===== config.mk =====
export PLATFORM = ihp-sg13g2
export DESIGN_NAME = riscv_run_ctrl
export DESIGN_NICKNAME = d
export VERILOG_FILES = /design/src/rtl/riscv_run_pkg.sv /design/src/rtl/run_counter.sv /design/src/rtl/riscv_run_ctrl.sv
export SDC_FILE = /design/constraint.sdc
export NUM_CORES = 1
export LEC_CHECK = 0
export ABC_CLOCK_PERIOD_IN_PS = 2100
export BUFFER_PORTS_ARGS = -buffer_cell sg13g2_buf_2
export CAP_MARGIN = 10
export CORE_ASPECT_RATIO = 0.5
export CORE_MARGIN = 20
export CORE_UTILIZATION = 40
export CTS_CLUSTER_DIAMETER = 60
export DETAILED_ROUTE_END_ITERATION = 10
export PLACE_DENSITY = 0.64
export SETUP_SLACK_MARGIN = 0.15
export SYNTH_ARGS = -nofsm -noshare
export SYNTH_HDL_FRONTEND = slang
export SYNTH_SLANG_ARGS = --single-unit

===== constraint.sdc =====
create_clock -name clk -period 2.1 [get_ports clk]
set_input_delay 0.525 -clock clk [delete_from_list [all_inputs] [get_ports clk]]
set_output_delay 0.525 -clock clk [all_outputs]
set_load 0.02 [all_outputs]

===== src/rtl/riscv_run_pkg.sv =====
// -----------------------------------------------------------------------------
// riscv_run_pkg
// Shared definitions for the RISC-V run controller:
//   - run_state_e : controller FSM state encoding
//   - calc_cw     : width of a counter that must hold values 0..max_val
//   - calc_aw     : width of a register-file address for n registers
// -----------------------------------------------------------------------------
package riscv_run_pkg;

    typedef enum logic [1:0] {
        ST_IDLE  = 2'd0,
        ST_RESET = 2'd1,
        ST_RUN   = 2'd2,
        ST_DONE  = 2'd3
    } run_state_e;

    // Counter width able to represent 0..max_val inclusive (never below 1 bit).
    function automatic int calc_cw(input int max_val);
        int w;
        w = $clog2(max_val + 1);
        if (w < 1) begin
            w = 1;
        end else begin
            w = w;
        end
        return w;
    endfunction

    // Address width for a register file of n entries (never below 1 bit).
    function automatic int calc_aw(input int n);
        int w;
        w = $clog2(n);
        if (w < 1) begin
            w = 1;
        end else begin
            w = w;
        end
        return w;
    endfunction

endpackage


===== src/rtl/run_counter.sv =====
// -----------------------------------------------------------------------------
// run_counter
// Up-counter with synchronous clear, count enable and saturation at MaxVal.
// Priority: rst > clr > en.  Once at MaxVal the count holds (no wrap).
// Ports:
//   clk  in  1   clock
//   rst  in  1   synchronous active-high reset (count -> 0)
//   clr  in  1   synchronous clear (count -> 0)
//   en   in  1   increment this cycle (ignored when saturated)
//   cnt  out W   registered count
// -----------------------------------------------------------------------------
module run_counter #(
    parameter int W      = 4,
    parameter int MaxVal = 15
) (
    input  logic         clk,
    input  logic         rst,
    input  logic         clr,
    input  logic         en,
    output logic [W-1:0] cnt
);

    localparam logic [W-1:0] MAX_V  = W'(MaxVal);
    localparam logic [W-1:0] ONE_V  = W'(1);
    localparam logic [W-1:0] ZERO_V = W'(0);

    logic [W-1:0] cnt_q;
    logic [W-1:0] cnt_d;

    // Next-count selection: clear, saturating increment, or hold.
    always_comb begin
        cnt_d = cnt_q;
        if (clr) begin
            cnt_d = ZERO_V;
        end else if (en && (cnt_q != MAX_V)) begin
            cnt_d = cnt_q + ONE_V;
        end else begin
            cnt_d = cnt_q;
        end
    end

    // Count register with synchronous reset.
    always_ff @(posedge clk) begin
        if (rst) begin
            cnt_q <= ZERO_V;
        end else begin
            cnt_q <= cnt_d;
        end
    end

    assign cnt = cnt_q;

endmodule


===== src/rtl/riscv_run_ctrl.sv =====
// -----------------------------------------------------------------------------
// riscv_run_ctrl
// Run controller placed above a RISC-V core: holds the core in reset, releases
// it for a bounded run, counts retirements, shadows one architectural register
// from the write-back port and reports pass/timeout when the run ends.
//
// Parameters:
//   Bits       write-back data width
//   N          register count (address width AW = calc_aw(N))
//   NumInst    retirements that complete a run
//   RstCycles  core reset pulse length in cycles (>= 1)
//   MaxCycles  run-phase cycle budget (>= 1), CW = calc_cw(MaxCycles)
//   ChkReg     register whose final value is compared (1..N-1)
//
// Ports:
//   clk, rst            clock, synchronous active-high reset
//   start               begin/restart a run (accepted in IDLE and DONE only)
//   exp_data            expected final ChkReg value, sampled at completion
//   retire              one instruction retired this cycle
//   wb_en/addr/data     core register write-back
//   core_rst            reset to the core (high except during RUN)
//   busy, done          run in progress / run finished
//   pass, timeout       run result flags (valid while done)
//   cycle_cnt           run cycles elapsed (saturates at MaxCycles)
//   retired_cnt         retirements counted (saturates at NumInst)
// -----------------------------------------------------------------------------
module riscv_run_ctrl
    import riscv_run_pkg::*;
#(
    parameter int  Bits      = 64,
    parameter int  N         = 32,
    parameter int  NumInst   = 6,
    parameter int  RstCycles = 2,
    parameter int  MaxCycles = 20,
    parameter int  ChkReg    = 5,
    localparam int AW        = calc_aw(N),
    localparam int CW        = calc_cw(MaxCycles),
    localparam int RW        = calc_cw(NumInst)
) (
    input  logic            clk,
    input  logic            rst,
    input  logic            start,
    input  logic [Bits-1:0] exp_data,
    input  logic            retire,
    input  logic            wb_en,
    input  logic [AW-1:0]   wb_addr,
    input  logic [Bits-1:0] wb_data,
    output logic            core_rst,
    output logic            busy,
    output logic            done,
    output logic            pass,
    output logic            timeout,
    output logic [CW-1:0]   cycle_cnt,
    output logic [RW-1:0]   retired_cnt
);

    localparam int PW = calc_cw(RstCycles);

    // Compare points are one below the terminal value: the transition edge is
    // the same edge that increments the counter onto its terminal value.
    localparam logic [CW-1:0] CYC_LAST = CW'(MaxCycles - 1);
    localparam logic [RW-1:0] RET_LAST = RW'(NumInst - 1);
    localparam logic [PW-1:0] RST_LAST = PW'(RstCycles - 1);
    localparam logic [AW-1:0] CHK_ADDR = AW'(ChkReg);

    run_state_e      state_q,    state_d;
    logic            core_rst_q, core_rst_d;
    logic            busy_q,     busy_d;
    logic            done_q,     done_d;
    logic            pass_q,     pass_d;
    logic            timeout_q,  timeout_d;
    logic [Bits-1:0] shadow_q,   shadow_d;

    logic            cnt_clr_s;
    logic            cyc_en_s;
    logic            ret_en_s;
    logic            rst_en_s;
    logic            complete_s;
    logic            budget_out_s;

    logic [CW-1:0]   cyc_cnt_q;
    logic [RW-1:0]   ret_cnt_q;
    logic [PW-1:0]   rst_cnt_q;

    // Run-phase cycle counter.
    run_counter #(.W(CW), .MaxVal(MaxCycles)) u_cyc_cnt (
        .clk (clk),
        .rst (rst),
        .clr (cnt_clr_s),
        .en  (cyc_en_s),
        .cnt (cyc_cnt_q)
    );

    // Retirement counter.
    run_counter #(.W(RW), .MaxVal(NumInst)) u_ret_cnt (
        .clk (clk),
        .rst (rst),
        .clr (cnt_clr_s),
        .en  (ret_en_s),
        .cnt (ret_cnt_q)
    );

    // Cycles spent in the core-reset phase.
    run_counter #(.W(PW), .MaxVal(RstCycles)) u_rst_cnt (
        .clk (clk),
        .rst (rst),
        .clr (cnt_clr_s),
        .en  (rst_en_s),
        .cnt (rst_cnt_q)
    );

    // FSM next-state, next-output, counter control and shadow-register update.
    always_comb begin
        state_d      = state_q;
        core_rst_d   = core_rst_q;
        busy_d       = busy_q;
        done_d       = done_q;
        pass_d       = pass_q;
        timeout_d    = timeout_q;
        shadow_d     = shadow_q;
        cnt_clr_s    = 1'b0;
        cyc_en_s     = 1'b0;
        ret_en_s     = 1'b0;
        rst_en_s     = 1'b0;
        complete_s   = 1'b0;
        budget_out_s = 1'b0;

        case (state_q)
            ST_IDLE, ST_DONE: begin
                if (start) begin
                    state_d    = ST_RESET;
                    core_rst_d = 1'b1;
                    busy_d     = 1'b1;
                    done_d     = 1'b0;
                    pass_d     = 1'b0;
                    timeout_d  = 1'b0;
                    shadow_d   = {Bits{1'b0}};
                    cnt_clr_s  = 1'b1;
                end else begin
                    state_d = state_q;
                end
            end

            ST_RESET: begin
                // retire/wb_* are deliberately not looked at here.
                rst_en_s = 1'b1;
                if (rst_cnt_q == RST_LAST) begin
                    state_d    = ST_RUN;
                    core_rst_d = 1'b0;
                end else begin
                    state_d = ST_RESET;
                end
            end

            ST_RUN: begin
                cyc_en_s = 1'b1;
                ret_en_s = retire;

                // x0 can never match because ChkReg is at least 1.
                if (wb_en && (wb_addr == CHK_ADDR)) begin
                    shadow_d = wb_data;
                end else begin
                    shadow_d = shadow_q;
                end

                complete_s   = retire && (ret_cnt_q == RET_LAST);
                budget_out_s = (cyc_cnt_q == CYC_LAST);

                // Completion is checked first so it wins a tie with the budget.
                if (complete_s) begin
                    state_d    = ST_DONE;
                    core_rst_d = 1'b1;
                    busy_d     = 1'b0;
                    done_d     = 1'b1;
                    pass_d     = (shadow_d == exp_data);
                    timeout_d  = 1'b0;
                end else if (budget_out_s) begin
                    state_d    = ST_DONE;
                    core_rst_d = 1'b1;
                    busy_d     = 1'b0;
                    done_d     = 1'b1;
                    pass_d     = 1'b0;
                    timeout_d  = 1'b1;
                end else begin
                    state_d = ST_RUN;
                end
            end

            default: begin
                // Unreachable encoding: fall back to the safe idle condition.
                state_d    = ST_IDLE;
                core_rst_d = 1'b1;
                busy_d     = 1'b0;
                done_d     = 1'b0;
                pass_d     = 1'b0;
                timeout_d  = 1'b0;
                shadow_d   = {Bits{1'b0}};
                cnt_clr_s  = 1'b1;
            end
        endcase
    end

    // FSM state, registered outputs and shadow register.
    always_ff @(posedge clk) begin
        if (rst) begin
            state_q    <= ST_IDLE;
            core_rst_q <= 1'b1;
            busy_q     <= 1'b0;
            done_q     <= 1'b0;
            pass_q     <= 1'b0;
            timeout_q  <= 1'b0;
            shadow_q   <= {Bits{1'b0}};
        end else begin
            state_q    <= state_d;
            core_rst_q <= core_rst_d;
            busy_q     <= busy_d;
            done_q     <= done_d;
            pass_q     <= pass_d;
            timeout_q  <= timeout_d;
            shadow_q   <= shadow_d;
        end
    end

    assign core_rst    = core_rst_q;
    assign busy        = busy_q;
    assign done        = done_q;
    assign pass        = pass_q;
    assign timeout     = timeout_q;
    assign cycle_cnt   = cyc_cnt_q;
    assign retired_cnt = ret_cnt_q;

endmodule


===== ihp-sg13g2_excerpts/config.mk =====
# Some lines of ihp-sg13g2/config.mk
# A value set with ?= is a default, which the design's own settings replace.
export DONT_USE_CELLS += \
sg13g2_lgcp_1 \
sg13g2_sighold \
sg13g2_slgcp_1 \
sg13g2_dfrbp_2
export CORE_MARGIN ?= 17.5
export PLACE_DENSITY ?= 0.65
export MIN_ROUTING_LAYER    ?= Metal2
export MAX_ROUTING_LAYER    ?= Metal5

===== ihp-sg13g2_excerpts/tech.lef =====
# Some lines of ihp-sg13g2/lef/sg13g2_tech.lef
LAYER Metal2
  TYPE ROUTING ;
  DIRECTION VERTICAL ;
  PITCH 0.48 ;
  WIDTH 0.20 ;
END Metal2
LAYER Metal3
  TYPE ROUTING ;
  DIRECTION HORIZONTAL ;
  PITCH 0.42 ;
  WIDTH 0.20 ;
END Metal3
LAYER Metal4
  TYPE ROUTING ;
  DIRECTION VERTICAL ;
  PITCH 0.48 ;
  WIDTH 0.20 ;
END Metal4
LAYER Metal5
  TYPE ROUTING ;
  DIRECTION HORIZONTAL ;
  PITCH 0.42 ;
  WIDTH 0.20 ;
END Metal5
# Some lines of ihp-sg13g2/lef/sg13g2_stdcell.lef
SITE CoreSite
  CLASS CORE ;
  SIZE 0.48 BY 3.78 ;
END CoreSite

===== ihp-sg13g2_excerpts/setRC.tcl =====
# Some lines of ihp-sg13g2/setRC.tcl
# Resistance in kohm and capacitance in pF, per um of wire. Final timing uses extracted values instead.
set_layer_rc -layer Metal2 -resistance 2.53519E-03 -capacitance 1.69121E-04
set_layer_rc -layer Metal3 -resistance 1.54329E-03 -capacitance 1.82832E-04
set_layer_rc -layer Metal4 -resistance 6.31424E-04 -capacitance 1.66454E-04
set_layer_rc -layer Metal5 -resistance 6.84051E-04 -capacitance 8.57431E-05
set_wire_rc -signal -resistance 2.07259E-03 -capacitance 1.73072E-04
set_wire_rc -clock -resistance 2.48603E-03 -capacitance 1.44812E-04

===== ihp-sg13g2_excerpts/cells.lib =====
/* Parts of the Liberty data used for synthesis and timing (excerpt, values as in the source).
   Cells: for some kinds of gate, the type with the most total area after synthesis (run 1). It also
   covers part of the worst setup path after synthesis (run 1). Some of that path's arcs have their
   delay table, in full. Other cells, attributes and tables are omitted. */
/* ihp-sg13g2/lib/sg13g2_stdcell_typ_1p20V_25C.lib */
library (sg13g2_stdcell_typ_1p20V_25C) {
  delay_model : table_lookup;
  capacitive_load_unit (1,pf);
  leakage_power_unit : "1pW";
  time_unit : "1ns";
  voltage_unit : "1V";
  nom_temperature : 25;
  nom_voltage : 1.2;
  operating_conditions (sg13g2_stdcell_typ_1p20V_25C) {
    process : 1;
    temperature : 25;
    voltage : 1.2;
  }
  lu_table_template (TIMING_DELAY_7x7ds1) {
    variable_1 : input_net_transition;
    variable_2 : total_output_net_capacitance;
  }
  cell (sg13g2_a22oi_1) {
    area : 10.8486;
    cell_leakage_power : 138.865;
    pin (Y) {
      direction : "output";
      function : "!((A1*A2)+(B1*B2))";
    }
    pin (A1) {
      direction : "input";
      capacitance : 0.00310361;
      rise_capacitance : 0.00308057;
      fall_capacitance : 0.00312665;
    }
    pin (A2) {
      direction : "input";
      capacitance : 0.00309569;
      rise_capacitance : 0.00314706;
      fall_capacitance : 0.00304433;
    }
    pin (B1) {
      direction : "input";
      capacitance : 0.00303787;
      rise_capacitance : 0.00317505;
      fall_capacitance : 0.0029007;
    }
    pin (B2) {
      direction : "input";
      capacitance : 0.00301539;
      rise_capacitance : 0.00307879;
      fall_capacitance : 0.002952;
    }
  }
  cell (sg13g2_dfrbpq_1) {
    area : 48.9888;
    cell_leakage_power : 510.516;
    pin (Q) {
      direction : "output";
      function : "IQ";
    }
    pin (CLK) {
      direction : "input";
      capacitance : 0.00276968;
      rise_capacitance : 0.00296935;
      fall_capacitance : 0.00253673;
    }
    pin (D) {
      direction : "input";
      capacitance : 0.00141962;
      rise_capacitance : 0.00140953;
      fall_capacitance : 0.00142972;
    }
    pin (RESET_B) {
      direction : "input";
      capacitance : 0.00508666;
      rise_capacitance : 0.00509659;
      fall_capacitance : 0.00507838;
    }
    ff (IQ,IQN) {
      clear : "RESET_B'";
      clocked_on : "CLK";
      next_state : "D";
    }
  }
  cell (sg13g2_inv_1) {
    area : 5.4432;
    cell_leakage_power : 63.0032;
    pin (Y) {
      direction : "output";
      function : "!(A)";
    }
    pin (A) {
      direction : "input";
      capacitance : 0.00286745;
      rise_capacitance : 0.0029192;
      fall_capacitance : 0.00281571;
    }
  }
  cell (sg13g2_mux2_1) {
    area : 18.144;
    cell_leakage_power : 246.339;
    pin (X) {
      direction : "output";
      function : "(!S*A0)+(S*A1)";
    }
    pin (A0) {
      direction : "input";
      capacitance : 0.00278055;
      rise_capacitance : 0.00282301;
      fall_capacitance : 0.00273808;
    }
    pin (A1) {
      direction : "input";
      capacitance : 0.00288461;
      rise_capacitance : 0.0029269;
      fall_capacitance : 0.00284232;
    }
    pin (S) {
      direction : "input";
      capacitance : 0.00505031;
      rise_capacitance : 0.00509659;
      fall_capacitance : 0.00500403;
    }
  }
  cell (sg13g2_nand2b_1) {
    area : 9.072;
    cell_leakage_power : 128.618;
    pin (Y) {
      direction : "output";
      function : "!(!A_N*B)";
    }
    pin (A_N) {
      direction : "input";
      capacitance : 0.00224218;
      rise_capacitance : 0.0022721;
      fall_capacitance : 0.00221226;
    }
    pin (B) {
      direction : "input";
      capacitance : 0.00302537;
      rise_capacitance : 0.00314371;
      fall_capacitance : 0.00290704;
    }
  }
  cell (sg13g2_nand4_1) {
    area : 10.8864;
    pin (Y) {
      direction : "output";
      function : "!(A*B*C*D)";
      timing () {
        related_pin : "B";
        timing_sense : negative_unate;
        timing_type : combinational;
        cell_fall (TIMING_DELAY_7x7ds1) {
          index_1 ("0.0186, 0.0966, 0.174, 0.3294, 0.6408, 1.263, 2.5074");
          index_2 ("0.001, 0.0234, 0.039, 0.0648, 0.108, 0.18, 0.3");
          values ( \
            "0.0712232, 0.249198, 0.371532, 0.573904, 0.912287, 1.4768, 2.41725", \
            "0.0971045, 0.281225, 0.404159, 0.607289, 0.945852, 1.51009, 2.45048", \
            "0.115536, 0.311595, 0.435433, 0.638403, 0.97753, 1.54208, 2.48256", \
            "0.142168, 0.366828, 0.495835, 0.701153, 1.0408, 1.60588, 2.54714", \
            "0.179651, 0.458491, 0.602686, 0.821321, 1.16821, 1.73442, 2.67545", \
            "0.235331, 0.597597, 0.774187, 1.02576, 1.4034, 1.98936, 2.93715", \
            "0.322433, 0.80121, 1.02814, 1.34115, 1.78887, 2.44142, 3.4374" \
          );
        }
      }
    }
    pin (A) {
      direction : "input";
      capacitance : 0.00287103;
      rise_capacitance : 0.00290247;
      fall_capacitance : 0.00283958;
    }
    pin (B) {
      direction : "input";
      capacitance : 0.00301034;
      rise_capacitance : 0.00310698;
      fall_capacitance : 0.00291369;
    }
    pin (C) {
      direction : "input";
      capacitance : 0.00302907;
      rise_capacitance : 0.00313842;
      fall_capacitance : 0.00291972;
    }
    pin (D) {
      direction : "input";
      capacitance : 0.00299934;
      rise_capacitance : 0.00312127;
      fall_capacitance : 0.00287742;
    }
  }
  cell (sg13g2_o21ai_1) {
    area : 9.072;
    pin (Y) {
      direction : "output";
      function : "!((A1+A2)*B1)";
      timing () {
        related_pin : "A1";
        timing_sense : negative_unate;
        timing_type : combinational;
        cell_rise (TIMING_DELAY_7x7ds1) {
          index_1 ("0.0186, 0.0966, 0.174, 0.3294, 0.6408, 1.263, 2.5074");
          index_2 ("0.001, 0.0234, 0.039, 0.0648, 0.108, 0.18, 0.3");
          values ( \
            "0.0668415, 0.223627, 0.330984, 0.508018, 0.804765, 1.29807, 2.12143", \
            "0.0953483, 0.256032, 0.363672, 0.540956, 0.837477, 1.33134, 2.15476", \
            "0.113884, 0.283765, 0.391799, 0.569293, 0.86581, 1.36012, 2.18272", \
            "0.14018, 0.334521, 0.447091, 0.626565, 0.923634, 1.41808, 2.24234", \
            "0.177062, 0.419033, 0.545726, 0.737104, 1.04045, 1.5361, 2.35958", \
            "0.230108, 0.545586, 0.69841, 0.92049, 1.25197, 1.76604, 2.59242", \
            "0.311662, 0.729801, 0.929623, 1.20332, 1.59581, 2.17108, 3.04503" \
          );
        }
      }
    }
    pin (A1) {
      direction : "input";
      capacitance : 0.00337155;
      rise_capacitance : 0.00346418;
      fall_capacitance : 0.00327892;
    }
    pin (A2) {
      direction : "input";
      capacitance : 0.0033406;
      rise_capacitance : 0.00352754;
      fall_capacitance : 0.00315366;
    }
    pin (B1) {
      direction : "input";
      capacitance : 0.00320963;
      rise_capacitance : 0.00329962;
      fall_capacitance : 0.00311964;
    }
  }
}

---- Use of the excerpt's cells after synthesis (run 1) ----
instances and area
  cell type                      number  area (um2)
  dfrbpq_1                       81      3968.1
  mux2_1                         52      943.5
  a22oi_1                        83      900.4
  inv_1                          119     647.7
  nand2b_1                       66      598.8
  nand4_1                        30      326.6
  o21ai_1                        30      272.2
  types not in the excerpt (24)  205     2307.9
  total                          666     9965.2

---- Cell delays on the worst setup path before layout (run 1) ----
No wires, ideal clock.
launch
  kind .................................... input to register
  arrival at the input port ............... 0.5250 ns
arcs
  cell type  timing arc  transitions   input slew (ns)  load capacitance (pF)  arc delay (ns)  arrival at the output (ns)
  nor2b_2    B_N -> Y    rise -> rise  0.0000           0.0057                 0.0833          0.6083
  and4_2     D -> X      rise -> rise  0.0422           0.0173                 0.2120          0.8203
  buf_16     A -> X      rise -> rise  0.0699           0.0819                 0.0969          0.9172
  buf_16     A -> X      rise -> rise  0.0362           0.0510                 0.0744          0.9916
  mux2_1     S -> X      rise -> fall  0.0273           0.0029                 0.1480          1.1397
  a221oi_1   B1 -> Y     fall -> rise  0.0349           0.0031                 0.1200          1.2596
  nand4_1    B -> Y      rise -> fall  0.1086           0.0026                 0.1130          1.3727
  or4_1      A -> X      fall -> fall  0.0767           0.0033                 0.2147          1.5874
  o21ai_1    A1 -> Y     fall -> rise  0.0431           0.0014                 0.0787          1.6660
end of the path
  arrival ................................. 1.6660 ns
  required time ........................... 1.9710 ns
  slack ................................... 0.3049 ns

==> results of run 1 <==
[power by group through the flow]
stage | combinational, W | clock [W] | sequential [W]
2_1_floorplan | 0.000173 | 0 | 0.00212
3_3_place_gp | 0.000345 | 0 | 0.00212
3_5_place_dp | 0.000348 | 0 | 0.00212
4_1_cts | 0.000350 | 0.00176 | 0.00210
5_1_grt | 0.000386 | 0.00181 | 0.00210
6_report | 0.000351 | 0.00172 | 0.00210
[metrics by stage]
step / instances / setup TNS (ps) / hold slack (ps) / setup WS, ps
2_1_floorplan: 746 / 0 / 277.3 / 304.9
3_3_place_gp: 913 / 0 / 286.3 / 1.332
3_5_place_dp: 913 / -31.84 / 291.9 / -31.84
4_1_cts: 945 / 0 / 300.5 / 297.1
5_1_grt: 945 / 0 / 320.6 / 221.6
6_report: 945 / 0 / 303.1 / 290.4
[how the worst min path moves through the flow]
stage / from / to / slack [ps]
floorplan: shadow_q[13] / shadow_q[13] / 280
global placement: pass / pass / 290
detailed placement: shadow_q[38] / shadow_q[38] / 290
CTS: shadow_q[38] / shadow_q[38] / 300
global route: done / done / 320
finish: shadow_q[23] / shadow_q[23] / 300
[metal layers]
layer,wire length [um],share of wire
Metal4,645,0.027
Metal3,9845,0.41
Metal5,0,0
Metal2,13640,0.57
[repair_timing]
action                                  4_1_cts  5_1_grt
hold buffers                                  0        0
resized for setup                             0        1
endpoints found under the setup margin        0        1
[worst max-delay path: cells and delay by family]
family / cells / cell delay, ps
simple gates: 5 / 840
buf+inv: 3 / 300
compound gates: 2 / 290
[logic make-up (layout without fill, tap and decap cells)]
| kind of cell | after synthesis | count (layout) | synth area share |
|---|---|---|---|
| and+or+nand+nor | 214 | 214 | 0.2014 |
| buffers and inverters | 150 | 349 | 0.1122 |
| AOI/OAI and AO/OA | 128 | 128 | 0.1346 |
| DFF | 81 | 81 | 0.3982 |
| muxes | 52 | 52 | 0.09468 |
| xor gates and xnor gates | 40 | 40 | 0.05826 |
| other | 1 | 81 | 0.0007283 |
[synth_stat cells, types with 6 or more instances]
master | number | area [um2]
a21oi_1 | 9 | 81.65
a221oi_1 | 6 | 87.09
a22oi_1 | 83 | 900.4
buf_1 | 7 | 50.80
buf_2 | 17 | 154.2
dfrbpq_1 | 81 | 3968
inv_1 | 119 | 647.7
mux2_1 | 52 | 943.5
nand2_1 | 10 | 72.58
nand2b_1 | 66 | 598.8
nand4_1 | 30 | 326.6
nor2_1 | 24 | 174.2
nor2b_1 | 52 | 471.7
nor3_1 | 11 | 99.79
nor4_1 | 6 | 65.32
o21ai_1 | 30 | 272.2
xnor2_1 | 24 | 348.4
xor2_1 | 16 | 232.2
[sequential cells by signal (all words and copies together) (netlist names)]
name	cells
core_rst	1
busy	1
u_cyc_cnt.cnt	5
done	1
u_ret_cnt.cnt	3
pass	1
shadow_q	64
timeout	1
u_rst_cnt.cnt	2
state_q	2
[area by class of cell]
type                       count  area (um2)
timing repair buffer         198        1851
multi-input combinational    434        4886
clock buffer                  17       749.3
clock inverter                15       81.65
fill                        1359       10800
sequential                    81        3968
inverter                     119       647.7
tie                           81       587.9
==> metrics.txt, run 1 <==
# TYPE chip_impl_metric gauge
chip_impl_metric{name="dieHeight",unit="um"} 151.6
chip_impl_metric{name="cts-root-to-sink-buffers",unit=""} 2
chip_impl_metric{name="worst-slew-pin-transition",unit="ps"} 325.0
chip_impl_metric{name="finalCoreUtilization",unit=""} 0.5418
chip_impl_metric{name="yosys_warnings",unit=""} 1
chip_impl_metric{name="slew_viol_final",unit=""} 0
chip_impl_metric{name="p_switching",unit="W"} 0.0007514
chip_impl_metric{name="num-nets-final",unit=""} 1070
chip_impl_metric{name="switching_share",unit=""} 0.1799
chip_impl_metric{name="yosysUniqueCellTypes",unit=""} 31
chip_impl_metric{name="drv_fanout",unit=""} 1
chip_impl_metric{name="grt_use_metal3",unit=""} 0.1217
chip_impl_metric{name="initial_core_util",unit=""} 0.4229
chip_impl_metric{name="floorplan.tapcells",unit=""} 0
chip_impl_info{name="cts_tree",value="built"} 1
chip_impl_metric{name="antenna_left",unit=""} 0
chip_impl_metric{name="finish.instance_area",unit="mm2"} 0.01277
chip_impl_metric{name="data_required_time_at_the_worst_endpoint",unit="ps"} 2270
chip_impl_metric{name="globalRouteTotalUtil",unit=""} 0.07970
chip_impl_metric{name="diodes",unit=""} 0
chip_impl_metric{name="power_report.internal_total",unit="W"} 0.003426
chip_impl_metric{name="num_rows",unit=""} 28
chip_impl_metric{name="period_minus_slack",unit="ps"} 1810
chip_impl_info{name="outcome",value="complete, but fails checks"} 1
chip_impl_metric{name="power.density",unit="mW/mm2"} 327.1
chip_impl_metric{name="drt-initial-drc-count",unit=""} 284
chip_impl_metric{name="cellLeakagePower",unit="nW"} 739.5
chip_impl_metric{name="cts_sinks",unit=""} 81
chip_impl_metric{name="drt-pass1-iter-count",unit=""} 4
chip_impl_metric{name="timing.reg2reg.setup_slack",unit="ps"} 550
chip_impl_info{name="leading_cell_types_in_the_layout_fill_and_taps_excluded",value="161 x buf_2, 134 x inv_1, 83 x a22oi_1"} 1
chip_impl_metric{name="grt.overflow.total",unit=""} 0
chip_impl_info{name="crit_path_start",value="wb_addr[2]"} 1
chip_impl_metric{name="r2r.worst_path.cells",unit=""} 8
chip_impl_metric{name="io_buffer_count",unit=""} 150
chip_impl_metric{name="detailed_place_hpwl",unit="um"} 20190
chip_impl_metric{name="critical-path-max-stage-delay",unit="ps"} 250
chip_impl_metric{name="synth_area_per_cell",unit="um2"} 14.97
chip_impl_metric{name="wire_length_of_the_first_global_routing_pass",unit="um"} 36300
chip_impl_info{name="layout.cells.most_common",value="buf_2"} 1
chip_impl_metric{name="maxSlewHeadroom",unit=""} 0.8704
chip_impl_metric{name="tritoncts.num_buffers",unit=""} 17
chip_impl_info{name="startpoint_type",value="input pin"} 1
chip_impl_info{name="critical_path_class",value="input pin to flip-flop"} 1
chip_impl_metric{name="total_power",unit="W"} 0.004178
chip_impl_metric{name="clk-insertion-delay-late",unit="ps"} 300
chip_impl_metric{name="drt_wl_total",unit="um"} 24130
chip_impl_info{name="crit-reg2reg-capture",value="pass"} 1
chip_impl_info{name="cts_root_buffer",value="buf_8"} 1
chip_impl_metric{name="design.portCount",unit=""} 151
chip_impl_metric{name="placedInstanceArea",unit="mm2"} 0.01193
chip_impl_metric{name="count_of_state_elements_after_synthesis",unit=""} 81
chip_impl_metric{name="floorplan.core_area",unit="mm2"} 0.02357
chip_impl_metric{name="grt_util_metal4",unit=""} 0.0008637
chip_impl_metric{name="synthesis.area",unit="mm2"} 0.009968
chip_impl_metric{name="area.growth.synth_to_final",unit="%"} 28.12
chip_impl_metric{name="share_of_cells_above_drive_strength_1",unit=""} 0.2032
chip_impl_metric{name="first_global_vias",unit=""} 5301
chip_impl_metric{name="htree_levels",unit=""} 4
chip_impl_metric{name="cells_after_synth",unit=""} 666
chip_impl_metric{name="hold_viol_final",unit=""} 0
chip_impl_info{name="failed_checks",value="fanout limit"} 1
chip_impl_metric{name="routabilityCongestion",unit=""} 0.5181
chip_impl_metric{name="clock.fmax",unit="MHz"} 552.6
chip_impl_info{name="synthFlopType",value="dfrbpq_1"} 1
chip_impl_info{name="rsz0062_at_grt",value="no"} 1
chip_impl_info{name="startpoint_of_the_most_critical_register_to_register_path",value="state_q[0]"} 1
chip_impl_metric{name="die_x",unit="um"} 263.3
chip_impl_metric{name="dieArea",unit="mm2"} 0.03992
chip_impl_metric{name="fin_crit_sh",unit=""} 0.8617
chip_impl_metric{name="metal2_grt_util",unit=""} 0.2051
chip_impl_info{name="timing.critical_path.cells",value="buf_2, nor2b_2, and4_2, buf_8, buf_2, nand4_1, a221oi_1, and4_1, nand4_1, o21ai_1"} 1
chip_impl_metric{name="yosysSeqAreaShare",unit=""} 0.3982
chip_impl_metric{name="setup_skew",unit="ps"} 4.847
chip_impl_metric{name="hold_path_depth",unit=""} 2
chip_impl_metric{name="max_cap_viol_count",unit=""} 0
chip_impl_info{name="setup.worst_path.end",value="pass"} 1
chip_impl_metric{name="vias",unit=""} 5116
chip_impl_metric{name="grt_max_degree",unit=""} 17
chip_impl_metric{name="cp_data_arrival_time",unit="ps"} 1970
chip_impl_metric{name="seq_power_share",unit=""} 0.503
chip_impl_info{name="globalRoute.busiestLayer",value="Metal2"} 1
chip_impl_metric{name="drc",unit=""} 0
chip_impl_metric{name="clock_power_share",unit=""} 0.412
chip_impl_metric{name="routedWlPerCell",unit="um"} 25.54
chip_impl_metric{name="via_per_inst",unit=""} 5.414
chip_impl_metric{name="initial_antenna_violation_count",unit=""} 0
chip_impl_metric{name="proportion_of_power_drawn_by_combinational_gates",unit=""} 0.084
chip_impl_info{name="hold_path_class",value="flip-flop to flip-flop"} 1
chip_impl_metric{name="setup_viol_count_final",unit=""} 0
chip_impl_info{name="end_kind",value="flip-flop"} 1
chip_impl_metric{name="timing.critical_path.fanout_max",unit=""} 8
chip_impl_metric{name="postCtsSetupBuffers",unit=""} 0
chip_impl_metric{name="clk_pin_slew_worst_paths",unit="ps"} 30
chip_impl_metric{name="worst_ir_drop_vdd",unit="mV"} 7.447
chip_impl_info{name="timing.critical_path.slowest_stage_cell",value="and4_2"} 1
(Power assumes the default switching activity.)
==> inputs of run 2 (changes only) <==
ABC_AREA = 1   (was not set)
SYNTH_HIERARCHICAL = 1   (was not set)
==> metrics.txt, run 2 <==
# TYPE chip_impl_metric gauge
chip_impl_metric{name="area_share_of_and_or_nand_nor_cells_after_synthesis",unit=""} 0.4329
chip_impl_info{name="layout.cells.most_common",value="nand2_1"} 1
chip_impl_metric{name="drv_fanout",unit=""} 1
chip_impl_metric{name="via_per_inst",unit=""} 5.335
chip_impl_metric{name="dieArea",unit="mm2"} 0.04070
chip_impl_metric{name="area.growth.synth_to_final",unit="%"} 30.73
chip_impl_metric{name="hold_path_depth",unit=""} 2
chip_impl_metric{name="share_of_cells_above_drive_strength_1",unit=""} 0.1923
chip_impl_metric{name="die_x",unit="um"} 266
chip_impl_info{name="rsz0062_at_grt",value="no"} 1
chip_impl_metric{name="place_worst_setup_slack",unit="ps"} -130.0
chip_impl_metric{name="r2r.worst_path.cells",unit=""} 8
chip_impl_metric{name="wire_length_of_the_first_global_routing_pass",unit="um"} 39560
chip_impl_metric{name="yosysSeqAreaShare",unit=""} 0.3885
chip_impl_info{name="worst_hold_startpoint",value="shadow_q[42]"} 1
chip_impl_info{name="startpoint_of_the_most_critical_register_to_register_path",value="state_q[1]"} 1
chip_impl_metric{name="timing.reg2reg.setup_slack",unit="ps"} 450
chip_impl_metric{name="globalRouteTotalUtil",unit=""} 0.08407
chip_impl_metric{name="tritoncts.num_buffers",unit=""} 17
chip_impl_metric{name="largest_register_ff_count",unit=""} 64
chip_impl_metric{name="num_rows",unit=""} 29
chip_impl_metric{name="num-nets-final",unit=""} 1217
chip_impl_metric{name="synth_mux_area_frac",unit=""} 0
chip_impl_metric{name="drt-pass1-iter-count",unit=""} 4
chip_impl_metric{name="timing.critical_path.fanout_max",unit=""} 8
chip_impl_metric{name="data_required_time_at_the_worst_endpoint",unit="ps"} 2280
chip_impl_metric{name="cells_after_synth",unit=""} 786
chip_impl_metric{name="clk_pin_slew_worst_paths",unit="ps"} 30
chip_impl_metric{name="max_cap_viol_count",unit=""} 0
chip_impl_metric{name="setup_skew",unit="ps"} 3.973
chip_impl_metric{name="cts_hold_buf",unit=""} 0
chip_impl_metric{name="synth_area_per_cell",unit="um2"} 13.00
chip_impl_metric{name="period_minus_slack",unit="ps"} 1861
chip_impl_metric{name="drc",unit=""} 0
chip_impl_metric{name="clk-insertion-delay-late",unit="ps"} 300
chip_impl_metric{name="grt.overflow.total",unit=""} 0
chip_impl_metric{name="finalCoreUtilization",unit=""} 0.5400
chip_impl_info{name="leading_cell_types_in_the_layout_fill_and_taps_excluded",value="178 x nand2_1, 159 x buf_2, 106 x nand3_1"} 1
chip_impl_metric{name="drt-initial-drc-count",unit=""} 294
chip_impl_metric{name="floorplan.tapcells",unit=""} 0
chip_impl_metric{name="dieHeight",unit="um"} 153
chip_impl_metric{name="htree_levels",unit=""} 4
chip_impl_metric{name="synth_top_area_share",unit=""} 0.3885
chip_impl_info{name="startpoint_type",value="input pin"} 1
chip_impl_metric{name="maxSlewHeadroom",unit=""} 0.8810
chip_impl_metric{name="initial_core_util",unit=""} 0.4131
chip_impl_metric{name="yosys_warnings",unit=""} 6
chip_impl_info{name="cts_root_buffer",value="buf_8"} 1
chip_impl_metric{name="clock.fmax",unit="MHz"} 537.3
chip_impl_metric{name="detailed_place_hpwl",unit="um"} 21880
chip_impl_metric{name="hold_viol_final",unit=""} 0
chip_impl_metric{name="fin_cells",unit=""} 1092
chip_impl_metric{name="cp_data_arrival_time",unit="ps"} 2040
chip_impl_info{name="failed_checks",value="fanout limit"} 1
chip_impl_metric{name="synth_xor_area_frac",unit=""} 0.02558
chip_impl_info{name="cts_tree",value="built"} 1
chip_impl_metric{name="first_global_vias",unit=""} 5943
chip_impl_info{name="outcome",value="complete, but fails checks"} 1
chip_impl_metric{name="fin_crit_sh",unit=""} 0.8862
chip_impl_info{name="crit-reg2reg-capture",value="shadow_q[18]"} 1
chip_impl_metric{name="vias",unit=""} 5826
chip_impl_metric{name="synth_compound_area_frac",unit=""} 0.08311
chip_impl_info{name="synth_top_cells_by_area",value="dfrbpq_1 39%, nand2_1 13%, nand3_1 9.4%"} 1
chip_impl_info{name="yosys.cell_count.top_type",value="nand2_1"} 1
chip_impl_metric{name="power.density",unit="mW/mm2"} 316.5
chip_impl_info{name="timing.hold.worst_endpoint",value="shadow_q[42]"} 1
chip_impl_info{name="post-synth-top-area-cell",value="dfrbpq_1"} 1
chip_impl_metric{name="worst_ir_drop_vdd",unit="mV"} 22.23
chip_impl_metric{name="slew_viol_final",unit=""} 0
chip_impl_metric{name="yosysUniqueCellTypes",unit=""} 28
chip_impl_info{name="synthFlopType",value="dfrbpq_1"} 1
chip_impl_info{name="yosys-top-cells-count",value="181 x nand2_1, 106 x nand3_1, 81 x dfrbpq_1"} 1
chip_impl_metric{name="io_buffer_count",unit=""} 150
chip_impl_metric{name="setup_viol_count_final",unit=""} 0
chip_impl_metric{name="worst-slew-pin-transition",unit="ps"} 298.3
chip_impl_metric{name="floorplan.core_area",unit="mm2"} 0.02473
chip_impl_info{name="hold_path_class",value="flip-flop to flip-flop"} 1
chip_impl_metric{name="routedWlPerCell",unit="um"} 23.75
chip_impl_metric{name="drt_wl_total",unit="um"} 25940
chip_impl_metric{name="postLayoutSetupSlackWorst",unit="ps"} 238.9
chip_impl_metric{name="cts_sinks",unit=""} 81
chip_impl_info{name="combinational_family_with_the_most_area_after_synthesis",value="simple AND/OR/NAND/NOR gates"} 1
chip_impl_metric{name="initial_antenna_violation_count",unit=""} 0
chip_impl_metric{name="routabilityCongestion",unit=""} 0.4920
chip_impl_metric{name="synthesis.area",unit="mm2"} 0.01022
chip_impl_info{name="end_kind",value="flip-flop"} 1
chip_impl_metric{name="cellLeakagePower",unit="nW"} 765.4
chip_impl_metric{name="diodes",unit=""} 0
chip_impl_metric{name="grt_max_degree",unit=""} 17
chip_impl_metric{name="cts-root-to-sink-buffers",unit=""} 2
chip_impl_info{name="largest-register",value="shadow_q"} 1
chip_impl_info{name="critical_path_class",value="input pin to flip-flop"} 1
chip_impl_metric{name="design.portCount",unit=""} 151
chip_impl_metric{name="place.detailed.instances",unit=""} 1060
chip_impl_metric{name="num-fill-cells",unit=""} 1512
chip_impl_metric{name="count_of_state_elements_after_synthesis",unit=""} 81
chip_impl_metric{name="antenna_left",unit=""} 0
[run 2: cell count changes after synthesis, moves of 16 or more]
cell,previous run,this run
mux2_1,52,0
nand2_1,10,181
nand4_1,30,2
nand3_1,5,106
a22oi_1,83,6
nand3b_1,1,67
nor2b_1,52,7
inv_1,119,41
nor2_1,24,62
buf_1,7,23
o21ai_1,30,75
[run 2: final cells by class]
class / count / area, um2 / share of cell area
Multi-Input combinational cell: 615 / 5554 / 0.4159
Clock buffer: 17 / 749.3 / 0.05611
Clock inverter: 15 / 81.65 / 0.006114
Timing Repair Buffer: 238 / 2161 / 0.1618
Sequential cell: 81 / 3968 / 0.2971
Inverter: 45 / 252.2 / 0.01889
Tie cell: 81 / 587.9 / 0.04402
[run 2: cell families (layout without fill, tap and decap cells)]
family                 after synthesis  after routing
AND/OR/NAND/NOR                    505            505
buffers and inverters               86            315
XOR/XNOR                            18             18
AO/OA/AOI/OAI                       92             92
other                                4             81
flip-flops                          81             81
[run 2: per-layer routing]
layer   global-route usage  routed length, um  vias up
Metal5                   0                  0        -
Metal3              0.1281              10760      102
Metal2              0.2172              14440     2564
Metal1                   -                  -     3160
Metal4                   0                739        0
[run 2: worst max-delay path by stage]
stage                from    to  slack (ps)  depth (start not counted)
2_1_floorplan  wb_addr[4]  pass         410                         15
3_3_place_gp   wb_addr[4]  pass          20                         17
3_5_place_dp   wb_addr[4]  pass        -130                         19
4_1_cts        wb_addr[4]  pass         180                         19
5_1_grt        wb_addr[4]  pass         140                         19
6_report       wb_addr[4]  pass         240                         19
[run 2: stage by stage]
stage | hold WS (ps) | TNS (ps) | cell area (um2) | power [W]
5_1_grt | 301.2 | 0 | 13350 | 0.004346
3_3_place_gp | 279.6 | 0 | 12480 | 0.002518
4_1_cts | 293.4 | 0 | 13330 | 0.004244
2_1_floorplan | 270.0 | 0 | 10770 | 0.002328
3_5_place_dp | 284.6 | -130.0 | 12500 | 0.002522
6_report | 291.3 | 0 | 13350 | 0.004227
[run 2: critical path, cell delays in order]
cell and delay (ps):
buf_2 60, inv_1 30, nand2_1 50, nor2_2 80
buf_1 110, buf_8 100, buf_8 70, buf_2 120
buf_1 100, nand3b_1 110, nand3b_1 70, nand2_1 70
nor2_2 80, nand2_2 80, nor2_1 110, nand2_1 70
nor2_1 70, nand3_1 100, nand2_1 50
[run 2: what timing repair did]
item / in CTS / in global routing
resized for setup: 0 / 8
setup endpoints to repair: 0 / 1
hold endpoints to repair: 0 / 0
setup buffers: 0 / 0
[run 2: report_power, final]
group / switching (W) / internal [W]
logic: 0.000219 / 0.000176
clock network: 0.000559 / 0.00116
registers: 0.00000671 / 0.00210
total: 0.000785 / 0.00344
==> inputs of run 3 (changes only) <==
ABC_AREA = not set   (was 1)
==> metrics.txt, run 3 <==
# TYPE chip_impl_metric gauge
chip_impl_info{name="outcome",value="complete, but fails checks"} 1
chip_impl_info{name="failed_checks",value="fanout limit"} 1
chip_impl_metric{name="num-nets-final",unit=""} 1118
chip_impl_metric{name="metal2_wire_length",unit="um"} 13830
chip_impl_metric{name="cts_sinks",unit=""} 81
chip_impl_info{name="synthFlopType",value="dfrbpq_1"} 1
chip_impl_info{name="startpoint_type",value="input pin"} 1
chip_impl_metric{name="cells_after_synth",unit=""} 714
chip_impl_metric{name="share_of_cells_above_drive_strength_1",unit=""} 0.1994
chip_impl_info{name="timing.critical_path.slowest_stage_cell",value="and4_1"} 1
chip_impl_metric{name="fin_crit_sh",unit=""} 0.8426
chip_impl_info{name="largest-register",value="shadow_q"} 1
chip_impl_metric{name="drv_fanout",unit=""} 1
chip_impl_metric{name="maxSlewHeadroom",unit=""} 0.8753
chip_impl_info{name="timing.hold.worst_endpoint",value="core_rst"} 1
chip_impl_info{name="leading_cell_types_in_the_layout_fill_and_taps_excluded",value="167 x nor2b_1, 165 x buf_2, 86 x inv_1"} 1
chip_impl_metric{name="area.growth.synth_to_final",unit="%"} 28.20
chip_impl_metric{name="yosysUniqueCellTypes",unit=""} 32
chip_impl_metric{name="tritoncts.num_buffers",unit=""} 17
chip_impl_metric{name="post_cts_repair_resize_count",unit=""} 0
chip_impl_metric{name="cts-root-to-sink-buffers",unit=""} 2
chip_impl_info{name="yosys.cell_count.top_type",value="nor2b_1"} 1
chip_impl_metric{name="cellLeakagePower",unit="nW"} 791.2
chip_impl_metric{name="period_minus_slack",unit="ps"} 1770
chip_impl_metric{name="seq_power_share",unit=""} 0.504
chip_impl_metric{name="switching_share",unit=""} 0.1750
chip_impl_metric{name="routedWlPerCell",unit="um"} 23.91
chip_impl_metric{name="cp_data_arrival_time",unit="ps"} 1940
chip_impl_metric{name="metal3_wire_length",unit="um"} 9217
chip_impl_metric{name="clk-insertion-delay-late",unit="ps"} 290
chip_impl_metric{name="placedInstanceArea",unit="mm2"} 0.01227
chip_impl_metric{name="timing.critical_path.fanout_max",unit=""} 8
chip_impl_info{name="path_common_cell",value="buf_2"} 1
chip_impl_info{name="timing.critical_path.max_delay_family",value="simple AND/OR/NAND/NOR gates"} 1
chip_impl_metric{name="drt-pass1-iter-count",unit=""} 4
chip_impl_metric{name="synth_area_per_cell",unit="um2"} 14.32
chip_impl_info{name="worst_hold_startpoint",value="core_rst"} 1
chip_impl_metric{name="initial_core_util",unit=""} 0.4134
chip_impl_info{name="end_kind",value="flip-flop"} 1
chip_impl_metric{name="critical-path-max-stage-delay",unit="ps"} 240
chip_impl_metric{name="antenna_left",unit=""} 0
chip_impl_metric{name="slew_viol_final",unit=""} 0
chip_impl_metric{name="die_x",unit="um"} 266.1
chip_impl_metric{name="timing.reg2reg.setup_slack",unit="ps"} 570
chip_impl_metric{name="worst_ir_drop_vdd",unit="mV"} 6.690
chip_impl_metric{name="max_cap_viol_count",unit=""} 0
chip_impl_metric{name="wire_length_of_the_first_global_routing_pass",unit="um"} 36240
chip_impl_metric{name="p_switching",unit="W"} 0.0007309
chip_impl_metric{name="hold_path_depth",unit=""} 2
chip_impl_metric{name="dieHeight",unit="um"} 153.0
chip_impl_metric{name="synth_top_area_share",unit=""} 0.3883
chip_impl_info{name="timing.critical_path.cells",value="buf_2, nor2b_2, and4_1, buf_8, buf_2, mux2_1, xor2_1, nor4_1, nand4_1, o21ai_1"} 1
chip_impl_info{name="post-synth-top-area-cell",value="dfrbpq_1"} 1
chip_impl_info{name="startpoint_of_the_most_critical_register_to_register_path",value="state_q[1]"} 1
chip_impl_metric{name="diodes",unit=""} 0
chip_impl_metric{name="floorplan.core_area",unit="mm2"} 0.02473
chip_impl_metric{name="setup_viol_count_final",unit=""} 0
chip_impl_metric{name="drt-initial-drc-count",unit=""} 229
chip_impl_metric{name="initial_antenna_violation_count",unit=""} 0
chip_impl_metric{name="globalRouteTotalUtil",unit=""} 0.07713
chip_impl_metric{name="num_rows",unit=""} 29
chip_impl_metric{name="power.density",unit="mW/mm2"} 318.7
chip_impl_metric{name="finish.instance_area",unit="mm2"} 0.01311
chip_impl_metric{name="yosysSeqAreaShare",unit=""} 0.3883
chip_impl_metric{name="clk_pin_slew_worst_paths",unit="ps"} 30
chip_impl_metric{name="clock_power_share",unit=""} 0.407
chip_impl_info{name="yosys-top-cells-count",value="167 x nor2b_1, 81 x dfrbpq_1, 78 x o21ai_1"} 1
chip_impl_info{name="rsz0062_at_grt",value="no"} 1
chip_impl_metric{name="r2r.worst_path.cells",unit=""} 7
chip_impl_metric{name="first_global_vias",unit=""} 5459
chip_impl_metric{name="via_per_inst",unit=""} 5.365
chip_impl_metric{name="htree_levels",unit=""} 4
chip_impl_metric{name="route.metal4.wl",unit="um"} 693
chip_impl_metric{name="vias",unit=""} 5327
chip_impl_metric{name="drc",unit=""} 0
chip_impl_info{name="critical_path_class",value="input pin to flip-flop"} 1
chip_impl_metric{name="cts_hold_buf",unit=""} 0
chip_impl_metric{name="detailed_place_hpwl",unit="um"} 19820
chip_impl_metric{name="yosys_warnings",unit=""} 6
chip_impl_info{name="hold_path_class",value="flip-flop to flip-flop"} 1
chip_impl_metric{name="data_required_time_at_the_worst_endpoint",unit="ps"} 2270
chip_impl_metric{name="postCtsSetupBuffers",unit=""} 0
chip_impl_metric{name="design.portCount",unit=""} 151
chip_impl_metric{name="grt.overflow.total",unit=""} 0
chip_impl_info{name="cts_root_buffer",value="buf_8"} 1
chip_impl_metric{name="setup_skew",unit="ps"} 5.080
chip_impl_metric{name="count_of_state_elements_after_synthesis",unit=""} 81
chip_impl_metric{name="routabilityCongestion",unit=""} 0.5042
chip_impl_metric{name="power_report.internal_total",unit="W"} 0.003445
chip_impl_metric{name="critical_path_buf_inv_count",unit=""} 3
chip_impl_metric{name="grt_max_degree",unit=""} 17
chip_impl_metric{name="hold_viol_final",unit=""} 0
chip_impl_metric{name="floorplan.tapcells",unit=""} 0
chip_impl_info{name="synth_top_cells_by_area",value="dfrbpq_1 39%, nor2b_1 15%, o21ai_1 6.9%"} 1
chip_impl_info{name="cts_tree",value="built"} 1
chip_impl_metric{name="io_buffer_count",unit=""} 150
chip_impl_metric{name="proportion_of_power_drawn_by_combinational_gates",unit=""} 0.089
chip_impl_metric{name="clock.fmax",unit="MHz"} 565.1
chip_impl_metric{name="dieArea",unit="mm2"} 0.04072
chip_impl_info{name="crit-reg2reg-capture",value="pass"} 1
chip_impl_metric{name="largest_register_ff_count",unit=""} 64
chip_impl_metric{name="drt_wl_total",unit="um"} 23740
chip_impl_metric{name="worst-slew-pin-transition",unit="ps"} 312.6
chip_impl_metric{name="synthesis.area",unit="mm2"} 0.01022
chip_impl_info{name="layout.cells.most_common",value="nor2b_1"} 1
chip_impl_metric{name="setup-tns-final",unit="ps"} 0
run 3: changes by cell type after synthesis, sizes merged, moves of 4 or more:
cell and change:
inv +26, nor2b +159, nand4 +28, or2 +4
nand2 -173, buf -10, nor4 +13, mux2 +36
nor3 +5, nand3 -102, a22oi +59, nor2 -56
nand3b -67, nand2b -6
run 3: per-stage QoR:
| stage | hold WS, ps | setup slack (ps) | cells | util | total power, W |
|---|---|---|---|---|---|
| 2_1_floorplan | 277.3 | 376.7 | 791 | - | 0.002317 |
| 6_report | 296.5 | 330.5 | 993 | 0.5299 | 0.004177 |
| 4_1_cts | 303.2 | 356.8 | 993 | 0.5299 | 0.004221 |
| 3_3_place_gp | 290.5 | 80.46 | 961 | 0.4963 | 0.002485 |
| 5_1_grt | 317.7 | 231.2 | 993 | 0.5299 | 0.004321 |
| 3_5_place_dp | 294.5 | 57.39 | 961 | 0.4963 | 0.002491 |
run 3: how the worst max path moves through the flow:
stage	from	end	slack, ps	cells after the start
detailed placement	wb_addr[2]	pass	60	11
floorplan	wb_addr[2]	pass	380	9
CTS	wb_addr[3]	pass	360	10
global placement	wb_addr[2]	pass	80	9
global route	wb_addr[2]	pass	230	11
finish	wb_addr[2]	pass	330	10
run 3: logic make-up (layout without fill, tap and decap cells):
group / after synthesis / in the layout / synth area share
and+or+nand+nor: 312 / 312 / 0.2858
other: 4 / 81 / 0.002841
xor gates and xnor gates: 23 / 23 / 0.03267
buffers and inverters: 102 / 304 / 0.07616
muxes: 36 / 36 / 0.06391
AOI/OAI and AO/OA: 156 / 156 / 0.1503
DFF: 81 / 81 / 0.3883
run 3: layer usage:
layer / global-route usage / share of wire / up-vias
Metal5: 0 / 0 / -
Metal4: 0.002437 / 0.029 / 0
Metal3: 0.1134 / 0.39 / 95
Metal2: 0.2019 / 0.58 / 2272
Metal1: - / - / 2960
run 3: power by group through the flow:
stage | combinational, W | clock [W] | sequential [W]
3_3_place_gp | 0.000362 | 0 | 0.00212
2_1_floorplan | 0.000193 | 0 | 0.00212
4_1_cts | 0.000369 | 0.00175 | 0.00210
6_report | 0.000371 | 0.00170 | 0.00210
5_1_grt | 0.000411 | 0.00181 | 0.00210
3_5_place_dp | 0.000368 | 0 | 0.00212
run 3: layout make-up:
class,instances,area (um2)
clock buffer,17,749.3
sequential,81,3968
timing repair buffer,201,1885
tie,81,587.9
multi-input combinational,527,5447
clock inverter,15,81.65
fill,1459,11620
inverter,71,386.5
run 3: worst register-to-register path, stage by stage, from the launching register on:
cell and delay [ps]:
dfrbpq_1 230, nor2b_1 250, nand2b_1 140, nor3_1 170, nand4_1 240, nor4_2 160
nand4_1 130, o21ai_1 100
